$ cat config.mk
export PLATFORM = asap7
export DESIGN_NAME = uart_rx_frame_flat
export DESIGN_NICKNAME = d
export VERILOG_FILES = /design/src/rtl/taxi_axis_if.sv /design/src/rtl/uart_rx_frame.sv /design/src/flat_wrapper.sv
export SDC_FILE = /design/constraint.sdc
export NUM_CORES = 1
export LEC_CHECK = 0
export BUFFER_PORTS_ARGS = -buffer_cell BUFx2_ASAP7_75t_R
export CAP_MARGIN = 20
export CORE_MARGIN = 2
export CORE_UTILIZATION = 61
export CORNER = TC
export CTS_BUF_LIST = BUFx4_ASAP7_75t_R
export DETAILED_ROUTE_END_ITERATION = 7
export GPL_TIMING_DRIVEN = 0
export PLACE_DENSITY = 0.84
export SKIP_LAST_GASP = 1
export SYNTH_ARGS = -nofsm -noshare
export SYNTH_HDL_FRONTEND = slang
export SYNTH_SLANG_ARGS = --single-unit
$ cat constraint.sdc
# times in ps, capacitances in fF
create_clock -name clk -period 457 [get_ports clk]
set_input_delay 45.7 -clock clk [delete_from_list [all_inputs] [get_ports clk]]
set_output_delay 45.7 -clock clk [all_outputs]
set_load 0.5 [all_outputs]
$ cat src/rtl/taxi_axis_if.sv
// AXI-Stream link bundle (tdata/tvalid/tready/tlast).
// src drives data toward the sink; snk returns tready.
interface taxi_axis_if #(
   parameter int DATA_W = 8
) ();
   logic [DATA_W-1:0] tdata;
   logic              tvalid;
   logic              tready;
   logic              tlast;

   modport src (
      output tdata,
      output tvalid,
      output tlast,
      input  tready
   );

   modport snk (
      input  tdata,
      input  tvalid,
      input  tlast,
      output tready
   );
endinterface

$ cat src/rtl/uart_rx_frame.sv
// UART receive framer: oversampled 8-bit frames with optional parity,
// delivered on an AXI-Stream source with PE/FE/ORE error pulses.
// Ports: clk, rst (async high), i_en, i_brr (cycles/bit, min 16),
//   i_pce/i_ps (parity enable / odd select), i_rxd (idle high),
//   m_axis_rdr (byte out, tlast=1), o_pe/o_fe/o_ore (1-cycle pulses),
//   o_busy (FSM not idle).
// Option: UART_RX_MAJORITY_EN -> 2-of-3 vote per bit, +1 cycle latency.
module uart_rx_frame #(
   parameter int BRR_W = 16
) (
   input  logic             clk,
   input  logic             rst,
   input  logic             i_en,
   input  logic [BRR_W-1:0] i_brr,
   input  logic             i_pce,
   input  logic             i_ps,
   input  logic             i_rxd,
   taxi_axis_if.src         m_axis_rdr,
   output logic             o_pe,
   output logic             o_fe,
   output logic             o_ore,
   output logic             o_busy
);

   typedef enum logic [2:0] {
      IDLE,
      START,
      DATA,
      PARITY,
      STOP
   } state_t;

   localparam logic [BRR_W-1:0] BRR_MIN = BRR_W'(16);

   state_t           state;
   logic [BRR_W-1:0] cnt;
   logic [2:0]       bcnt;
   logic [7:0]       shreg;
   logic             pe_pend;
   logic [7:0]       tdata_q;
   logic             tvalid_q;

   logic             s1;
   logic             s2;
   logic             prev;

   logic [BRR_W-1:0] brr_eff;
   logic [BRR_W-1:0] brr_m1;
   logic [BRR_W-1:0] start_ld;
   logic             fall;
   logic             tick;
   logic             bit_v;
   logic             take;

   assign brr_eff = (i_brr < BRR_MIN) ? BRR_MIN : i_brr;
   assign brr_m1  = brr_eff - BRR_W'(1);
   assign fall    = prev & ~s2;
   assign tick    = (cnt == '0);
   assign take    = ~tvalid_q | m_axis_rdr.tready;

`ifdef UART_RX_MAJORITY_EN
   logic d1;
   logic d2;

   // Vote over mid-1, mid, mid+1; the start count is one longer so
   // the decision lands at mid+1.
   assign bit_v    = (s2 & d1) | (s2 & d2) | (d1 & d2);
   assign start_ld = (brr_eff >> 1) + BRR_W'(1);

   always_ff @(posedge clk or posedge rst) begin
      if (rst) begin
         d1 <= 1'b1;
         d2 <= 1'b1;
      end else begin
         d1 <= s2;
         d2 <= d1;
      end
   end
`else
   assign bit_v    = s2;
   assign start_ld = brr_eff >> 1;
`endif

   // Synchronizer resets to idle-high so reset never fakes an edge.
   always_ff @(posedge clk or posedge rst) begin
      if (rst) begin
         s1   <= 1'b1;
         s2   <= 1'b1;
         prev <= 1'b1;
      end else begin
         s1   <= i_rxd;
         s2   <= s1;
         prev <= s2;
      end
   end

   always_ff @(posedge clk or posedge rst) begin
      if (rst) begin
         state    <= IDLE;
         cnt      <= '0;
         bcnt     <= '0;
         shreg    <= '0;
         pe_pend  <= 1'b0;
         tdata_q  <= '0;
         tvalid_q <= 1'b0;
         o_pe     <= 1'b0;
         o_fe     <= 1'b0;
         o_ore    <= 1'b0;
      end else begin
         o_pe  <= 1'b0;
         o_fe  <= 1'b0;
         o_ore <= 1'b0;
         if (tvalid_q && m_axis_rdr.tready)
            tvalid_q <= 1'b0;
         if (!i_en) begin
            state <= IDLE;
            cnt   <= '0;
         end else begin
            unique case (state)
               IDLE: begin
                  if (fall) begin
                     state <= START;
                     cnt   <= start_ld;
                  end
               end
               START: begin
                  if (!tick) begin
                     cnt <= cnt - BRR_W'(1);
                  end else if (!bit_v) begin
                     state   <= DATA;
                     cnt     <= brr_m1;
                     bcnt    <= '0;
                     pe_pend <= 1'b0;
                  end else begin
                     state <= IDLE;
                  end
               end
               DATA: begin
                  if (!tick) begin
                     cnt <= cnt - BRR_W'(1);
                  end else begin
                     shreg <= {bit_v, shreg[7:1]};
                     cnt   <= brr_m1;
                     bcnt  <= bcnt + 3'd1;
                     if (bcnt == 3'd7)
                        state <= i_pce ? PARITY : STOP;
                  end
               end
               PARITY: begin
                  if (!tick) begin
                     cnt <= cnt - BRR_W'(1);
                  end else begin
                     pe_pend <= bit_v ^ (^shreg) ^ i_ps;
                     cnt     <= brr_m1;
                     state   <= STOP;
                  end
               end
               STOP: begin
                  if (!tick) begin
                     cnt <= cnt - BRR_W'(1);
                  end else begin
                     o_fe  <= ~bit_v;
                     o_pe  <= pe_pend;
                     state <= IDLE;
                     cnt   <= '0;
                     // Free or freeing this cycle: load; else drop.
                     if (take) begin
                        tdata_q  <= shreg;
                        tvalid_q <= 1'b1;
                     end else begin
                        o_ore <= 1'b1;
                     end
                  end
               end
               default: state <= IDLE;
            endcase
         end
      end
   end

   assign o_busy            = (state != IDLE);
   assign m_axis_rdr.tdata  = tdata_q;
   assign m_axis_rdr.tvalid = tvalid_q;
   assign m_axis_rdr.tlast  = 1'b1;

endmodule

$ cat src/flat_wrapper.sv
// flat-port wrapper written by rule: the top's interface ports become plain ports
module uart_rx_frame_flat 
#(
   parameter int BRR_W = 16
)
  (clk, rst, i_en, i_brr, i_pce, i_ps, i_rxd, o_pe, o_fe, o_ore, o_busy, m_axis_rdr_tdata, m_axis_rdr_tvalid, m_axis_rdr_tlast, m_axis_rdr_tready);
  taxi_axis_if #(.DATA_W(8)) m_axis_rdr_i ();
  input  logic clk;
  input  logic rst;
  input  logic i_en;
  input  logic [BRR_W-1:0] i_brr;
  input  logic i_pce;
  input  logic i_ps;
  input  logic i_rxd;
  output logic o_pe;
  output logic o_fe;
  output logic o_ore;
  output logic o_busy;
  output wire logic [$bits(m_axis_rdr_i.tdata)-1:0] m_axis_rdr_tdata;
  output wire logic [$bits(m_axis_rdr_i.tvalid)-1:0] m_axis_rdr_tvalid;
  output wire logic [$bits(m_axis_rdr_i.tlast)-1:0] m_axis_rdr_tlast;
  input wire logic [$bits(m_axis_rdr_i.tready)-1:0] m_axis_rdr_tready;
  assign m_axis_rdr_tdata = m_axis_rdr_i.tdata;
  assign m_axis_rdr_tvalid = m_axis_rdr_i.tvalid;
  assign m_axis_rdr_tlast = m_axis_rdr_i.tlast;
  assign m_axis_rdr_i.tready = m_axis_rdr_tready;
  uart_rx_frame #(.BRR_W(BRR_W)) u_core (.clk(clk), .rst(rst), .i_en(i_en), .i_brr(i_brr), .i_pce(i_pce), .i_ps(i_ps), .i_rxd(i_rxd), .m_axis_rdr(m_axis_rdr_i), .o_pe(o_pe), .o_fe(o_fe), .o_ore(o_ore), .o_busy(o_busy));
endmodule
==> results of run 1 <==
==> layout by cell type (no fill, tap or decap), types with 2 or more instances in the layout <==
cell,instances
INVx1,40
OR5x1,2
XNOR2x1,3
OR4x1,7
OA21x2,25
BUFx3,3
AO21x1,21
AO221x1,4
OAI21x1,7
INVx2,3
OR3x1,12
BUFx2,49
AO32x1,7
AND3x1,24
OA211x2,3
AOI21x1,11
AND5x1,4
AO22x1,5
AO222x2,4
TIEHIx1,47
BUFx4,5
NAND2x1,29
DFFASRHQNx1,46
OR2x2,2
NOR2x1,8
AO211x2,2
XNOR2x2,20
AND2x2,15
AND4x1,14
==> path summary, 6_finish.rpt <==
check	endpoint	slack, ps	depth (start not counted)
setup reg to reg	u_core.cnt[4]	100	7
max in group asynchronous	u_core.prev	363	3
min in group clk	u_core.o_ore	15	3
setup / recovery	u_core.cnt[4]	100	7
hold reg to reg	u_core.bit_v	47	1
hold / removal	u_core.m_axis_rdr.tdata[5]	3	2
==> cell type report <==
class / instances / area, µm² / share of cell area
Clock inverter: 3 / 0.248 / 0.00460
Multi-Input combinational cell: 238 / 25.9 / 0.479
Buffer: 16 / 1.21 / 0.0224
Sequential cell: 46 / 17.4 / 0.323
Tie cell: 47 / 2.06 / 0.0381
Timing Repair Buffer: 37 / 2.95 / 0.0546
Clock buffer: 5 / 0.510 / 0.00946
Tap cell: 62 / 1.81 / 0.0335
Inverter: 42 / 1.87 / 0.0346
==> routing by layer <==
metal | track usage | up-vias
M1 | - | 1338
M2 | 0.168 | 1946
M3 | 0.145 | 315
M4 | 0.0182 | 39
M5 | 0.0184 | 0
M6 | 0 | 0
M7 | 0 | -
==> cells by family (layout without fill, tap and decap cells) <==
logic type,after synthesis,after routing,share of synthesized area
other cells,1,47,0.000943
flops,46,46,0.376
compound gates,90,90,0.220
simple gates,124,124,0.253
buf+inv,58,103,0.0660
xor+xnor,24,24,0.0839
==> sequential cells by signal, indices dropped and copies added (netlist names), 3 cells and up <==
name                     flops
u_core.bcnt                  3
u_core.state                 3
u_core.m_axis_rdr.tdata      8
u_core.shreg                 8
u_core.cnt                  16
==> power by group <==
part	leakage (µW)	switching [µW]	total (µW)	internal (µW)
Sequential	0.00771	31.9	181	149
Clock	0.000878	41.4	64.4	23.0
Combinational	0.0307	168	342	174
Total	0.0393	241	588	347
==> per-stage QoR <==
step	cell area (µm²)	worst slack [ps]
floorplan	48.4	134
global placement	52.7	108
detailed placement	53.0	108
CTS	53.9	106
global route	53.9	88.0
finish	53.9	99.5
==> metrics.txt, run 1 <==
Die X-Extent between 10 and 15 µm; Max Cap Violations 0; DP Cell Count between 400 and 500; synth unique cells 37; Pre-antenna DRT Iters 4; final hold slack ~3.5 ps; CTS H-tree depth 2; cell accounting for the most synthesized area DFFASRHQNx1; Detail Route Antenna Nets 0; DR top layer M5; Mean Syn Cell Area ~0.14 µm²; Tot Pwr between 500 and 600 µW; Req. time, crit path 498 ps; crit path kind register to register; core area roughly 72 µm²; DIE AREA approximately 160 µm²; final setup fails 0; drt wl/cell 1.95 µm; DR iter-0 viols 154; Worst path slowest cell DFFASRHQNx1; Tmin final 357 ps; CP bufs+invs 2; final worst clock skew 3.86 ps; routed length on M4 128 µm; Pwr Density about 11000 mW/mm²; number of remaining DRC errors 0; Synth top cells by count DFFASRHQNx1 (46), INVx1 (41), NAND2x1 (29); crit-path cells AND4x1 > AND4x1 > BUFx3 > AO21x1 > BUFx3 > AO21x1 > AO22x1; M2 WL between 300 and 400 µm; CTS resizes 0; Slew Viols, Final 0; relative slew slack 0.690; vias in the first global route 3321; Diodes inserted 0; Skew-Pair Late Insertion Delay between 50 and 60 ps; CTS clock-pin slew for the worst setup and hold paths 29 ps; Max clock buf depth 2; pin count of the biggest net entering global routing 26; Post-DP HPWL around 760 µm; Setup Total Neg Slack 0 ps; slew at the pin closest to its max-slew limit 99.3 ps; cell with the most instances after synthesis DFFASRHQNx1; f_max 2800 MHz; Hold Crit Class primary input to async pin; critical path arrival 399 ps; Initial Util 0.642; input/output buffers 34; Cells after Synth 343; synthesis-stage register bit count 46; non-filler cells, final slightly below 500; nets@finish roughly 460; CTS tree built; gr usage total 0.0720; Lkg Pwr 0.0393 µW; GR Overflow Total 0; CP delay by family, top simple AND/OR/NAND/NOR gates; RSZ-0062 raised after global routing no; Synth top area share 0.376; drt via density approximately 7.3; status finished, final reports clean; CTS sink count between 40 and 50; Worst setup SP type register; GP Congestion 0.631; final period utilization 0.782; crit end category register; VDD IR max about 3.1 mV; Fillers roughly 400; post-CTS setup buffer count 0; DIE HEIGHT ~13 µm; num ports 37; cell row count 31; Async SR Flop Fraction 1.00; final core occ 0.746; Fin. Hold Viols 0; share of layout cells above drive strength 1 0.327; Synth area leaders DFFASRHQNx1 (38%), XNOR2x2 (6.9%), OA21x2 (5.5%), NAND2x1 (5.5%), AND3x1 (4.5%); hold_buf cts 1; Layout area overhead 16.2%; DR WL M3 ~470 µm; RR Startpoint u_core.cnt[12]; yosys warns 1; routed vias about 3600; Worst Path Max Fanout 10; top_reg_cell synth DFFASRHQNx1; worst setup path startpoint u_core.cnt[12]; TritonCTS buffer count 5; first-pass GRT wire length about 1.6 mm; Crit path largest cell delay about 85 ps; register area share after synthesis 0.376; Total Wirelength 965 µm; Synth Cell Area ~46 µm²; clock root buffer BUFx4
No activity file was read; power rests on OpenSTA's default activity.
==> run 2, diff against run 1 <==
--- a/config.mk
+++ b/config.mk
@@ -5,6 +5,7 @@
 export SDC_FILE = /design/constraint.sdc
 export NUM_CORES = 1
 export LEC_CHECK = 0
+export ABC_AREA = 1
 export BUFFER_PORTS_ARGS = -buffer_cell BUFx2_ASAP7_75t_R
 export CAP_MARGIN = 20
 export CORE_MARGIN = 2
@@ -13,7 +14,7 @@
 export CTS_BUF_LIST = BUFx4_ASAP7_75t_R
 export DETAILED_ROUTE_END_ITERATION = 7
 export GPL_TIMING_DRIVEN = 0
-export PLACE_DENSITY = 0.84
+export PLACE_DENSITY = 0.83
 export SKIP_LAST_GASP = 1
 export SYNTH_ARGS = -nofsm -noshare
 export SYNTH_HDL_FRONTEND = slang
==> constraint.sdc (replaced) <==
# times in ps, capacitances in fF
create_clock -name clk -period 340 [get_ports clk]
set_input_delay 34 -clock clk [delete_from_list [all_inputs] [get_ports clk]]
set_output_delay 34 -clock clk [all_outputs]
set_load 0.5 [all_outputs]
==> metrics.txt, run 2 <==
input/output buffers 35 (was 34); gr usage total 0.0722 (was 0.0720); clock root buffer BUFx4 (unchanged); routed vias 3774 (was 3638); sequential share of power 0.258 (was 0.309); DIE HEIGHT 13.2 µm (was 12.7 µm); pin count of the biggest net entering global routing 32 (was 26); drt via density 6.38 (was 7.33); cell row count 33 (was 31); VDD IR max 4.58 mV (was 3.06 mV); switching fraction of total power 0.451 (was 0.410); GP Congestion 0.593 (was 0.631); Tmin final 358 ps (was 357 ps); f_max 2790 MHz (was 2800 MHz); num ports 37 (unchanged); drt wl/cell 1.77 µm (was 1.95 µm); Max Cap Violations 0 (unchanged); share of layout cells above drive strength 1 0.376 (was 0.327); pre-CTS setup slack -59.0 ps (was 108 ps); Mean Syn Cell Area 0.131 µm² (was 0.135 µm²); Async SR Flop Fraction 1.00 (unchanged); yosys warns 1 (unchanged); Max clock buf depth 2 (unchanged); commonest non-fill, non-tap cells in the layout INVx1 (58), TIEHIx1 (47), DFFASRHQNx1 (46), BUFx2 (45), NOR2x1 (37) (was BUFx2 (49), TIEHIx1 (47), DFFASRHQNx1 (46), INVx1 (40), NAND2x1 (29)); Setup Total Neg Slack -426 ps (was 0 ps); Die X-Extent 13.2 µm (was 12.7 µm); Cells after Synth 397 (was 343); slew at the pin closest to its max-slew limit 80.6 ps (was 99.3 ps); relative slew slack 0.748 (was 0.690); number of flip-flops in the largest register 16 (unchanged); final period utilization 1.05 (was 0.782); Diodes inserted 0 (unchanged); Pwr Density 12700 mW/mm² (was 10900 mW/mm²); DR iter-0 viols 129 (was 154); Switch Pwr 370 µW (was 241 µW); Pre-antenna DRT Iters 4 (unchanged); nets@finish 548 (was 456); GR Overflow Total 0 (unchanged); crit path kind register to register (unchanged); Worst Path Max Fanout 4 (was 10); final setup fails 39 (was 0); crit end category register (unchanged); critical path arrival 412 ps (was 399 ps); RSZ-0062 raised after global routing yes (was no); Layout area overhead 24.5% (was 16.2%); failing checks negative setup slack; Top reg by flops u_core.cnt (unchanged); commonest non-fill, non-tap cell in the layout INVx1 (was BUFx2); Logic pwr share 0.633 (was 0.582); core area 81.3 µm² (was 72.3 µm²); cell accounting for the most synthesized area DFFASRHQNx1 (unchanged); Worst setup SP type register (unchanged); Hold Crit Class primary input to async pin (unchanged); Detail Route Antenna Nets 0 (unchanged); final worst clock skew 4.16 ps (was 3.86 ps); post-route setup slack -18.2 ps (was 99.5 ps); DP Cell Count 545 (was 486); top_reg_cell synth DFFASRHQNx1 (unchanged); Fin. Hold Viols 0 (unchanged); Synth area leaders DFFASRHQNx1 (34%), NOR2x1 (7.6%), OAI21x1 (7.4%), XOR2x2 (7.1%), NAND2x1 (7.1%) (was DFFASRHQNx1 (38%), XNOR2x2 (6.9%), OA21x2 (5.5%), NAND2x1 (5.5%), AND3x1 (4.5%)); TritonCTS buffer count 5 (unchanged); CTS sink count 46 (unchanged); CTS H-tree depth 2 (unchanged); synthesis-stage register bit count 46 (unchanged); CTS tree built (unchanged); vias in the first global route 3579 (was 3321); clock share of power 0.109 (about the same); register area share after synthesis 0.336 (was 0.376); Synth top area share 0.336 (was 0.376); Synth Cell Area 52.0 µm² (was 46.4 µm²); non-filler cells, final 592 (was 496); status finished, violations left (was finished, final reports clean); Post-DP HPWL 767 µm (was 756 µm); internal power 450 µW (was 347 µW); Total Wirelength 1.05 mm (was 965 µm); cell with the most instances after synthesis INVx1 (was DFFASRHQNx1); number of remaining DRC errors 0 (unchanged); synth unique cells 36 (was 37); Skew-Pair Late Insertion Delay 59 ps (was 58 ps); Synth top cells by count INVx1 (59), DFFASRHQNx1 (46), NOR2x1 (45) (was DFFASRHQNx1 (46), INVx1 (41), NAND2x1 (29)); first-pass GRT wire length 1.72 mm (was 1.59 mm); Lkg Pwr 0.0545 µW (was 0.0393 µW); DIE AREA 175 µm² (was 162 µm²); Initial Util 0.639 (was 0.642); Req. time, crit path 394 ps (was 498 ps); CTS clock-pin slew for the worst setup and hold paths 27 ps (was 29 ps); Slew Viols, Final 0 (unchanged)
==> run 2: changes by cell type in the layout (fill, tap and decap cells not counted), moves of 14 or more <==
cell	change
XOR2x2	+22
NOR2x1	+29
OA21x2	-16
NOR2x2	+14
INVx1	+18
XNOR2x2	-15
OAI21x1	+26
NAND2x2	+16
BUFx3	+22
==> run 2: routing by layer <==
metal / vias up / global-route usage / wire length (µm)
M2: 2062 / 0.163 / 364
M7: - / 0 / 0
M6: 0 / 0 / 0
M5: 0 / 0.0180 / 28
M4: 32 / 0.0163 / 109
M3: 225 / 0.152 / 547
M1: 1455 / - / -
==> run 2: final cells by class <==
cell class / instances / area, µm²
multi-input combinational: 277 / 31.3
sequential: 46 / 17.4
fill: 408 / 16.6
timing repair buffer: 76 / 7.00
inverter: 62 / 2.84
tie: 47 / 2.06
tap: 66 / 1.92
buffer: 10 / 1.33
clock buffer: 6 / 0.612
clock inverter: 2 / 0.160
==> run 2: stage by stage <==
stage | power, µW | cell area, µm² | hold WS, ps | util
floorplan | 613 | 54.1 | 23.6 | -
global placement | 656 | 58.6 | 39.5 | 0.721
detailed placement | 664 | 58.9 | 39.5 | 0.725
CTS | 798 | 63.2 | 4.62 | 0.777
global route | 854 | 64.7 | 2.24 | 0.796
finish | 820 | 64.7 | 3.77 | 0.796
==> run 2: worst paths after layout <==
path                               startpoint              end  slack (ps)  depth (start not counted)
worst max-delay path            u_core.cnt[0]  u_core.shreg[5]         -18                         14
worst min-delay path                      rst      u_core.o_fe           4                          3
worst max register to register  u_core.cnt[0]  u_core.shreg[5]         -18                         14
worst min register to register      u_core.s1     u_core.bit_v          47                          1
max in group asynchronous                 rst      u_core.prev         247                          4
min in group clk                        i_rxd        u_core.s1           5                          3
==> run 2: cell families (layout without fill, tap and decap cells) <==
logic type | Yosys count | in the layout | synth area share
XOR/XNOR | 28 | 28 | 0.0864
AO/OA/AOI/OAI | 97 | 97 | 0.204
AND/OR/NAND/NOR | 152 | 152 | 0.297
flip-flops | 46 | 46 | 0.336
other | 1 | 47 | 0.000842
buffers and inverters | 73 | 156 | 0.0760
==> run 2: what timing repair did <==
action | 4_1_cts | 5_1_grt
endpoints found under the hold margin | 16 | 0
gates cloned | 4 | 1
setup buffers | 22 | 11
resized for setup | 22 | 9
pin swaps | 18 | 12
endpoints found under the setup margin | 39 | 39
hold buffers | 3 | 0
==> run 2: critical path: stages (launching register included) <==
cell and delay [ps]:
DFFASRHQNx1 74, NAND2x2 25, NOR2x2 18, NAND2x2 21
NOR2x2 18, NAND3x2 23, NOR2x2 21, NAND2x2 20
NOR2x2 15, BUFx6f 23, NAND2x2 17, BUFx6f 24
BUFx12f 18, NOR2x1 9, AO21x1 24
==> run 2: power by group through the flow <==
stage | sequential, µW | clock [µW] | combinational [µW]
final | 212 | 89.5 | 519
after global routing | 215 | 95.8 | 543
after CTS | 213 | 90.7 | 494
after detailed placement | 219 | 0 | 445
after global placement | 218 | 0 | 438
after floorplan | 214 | 0 | 398
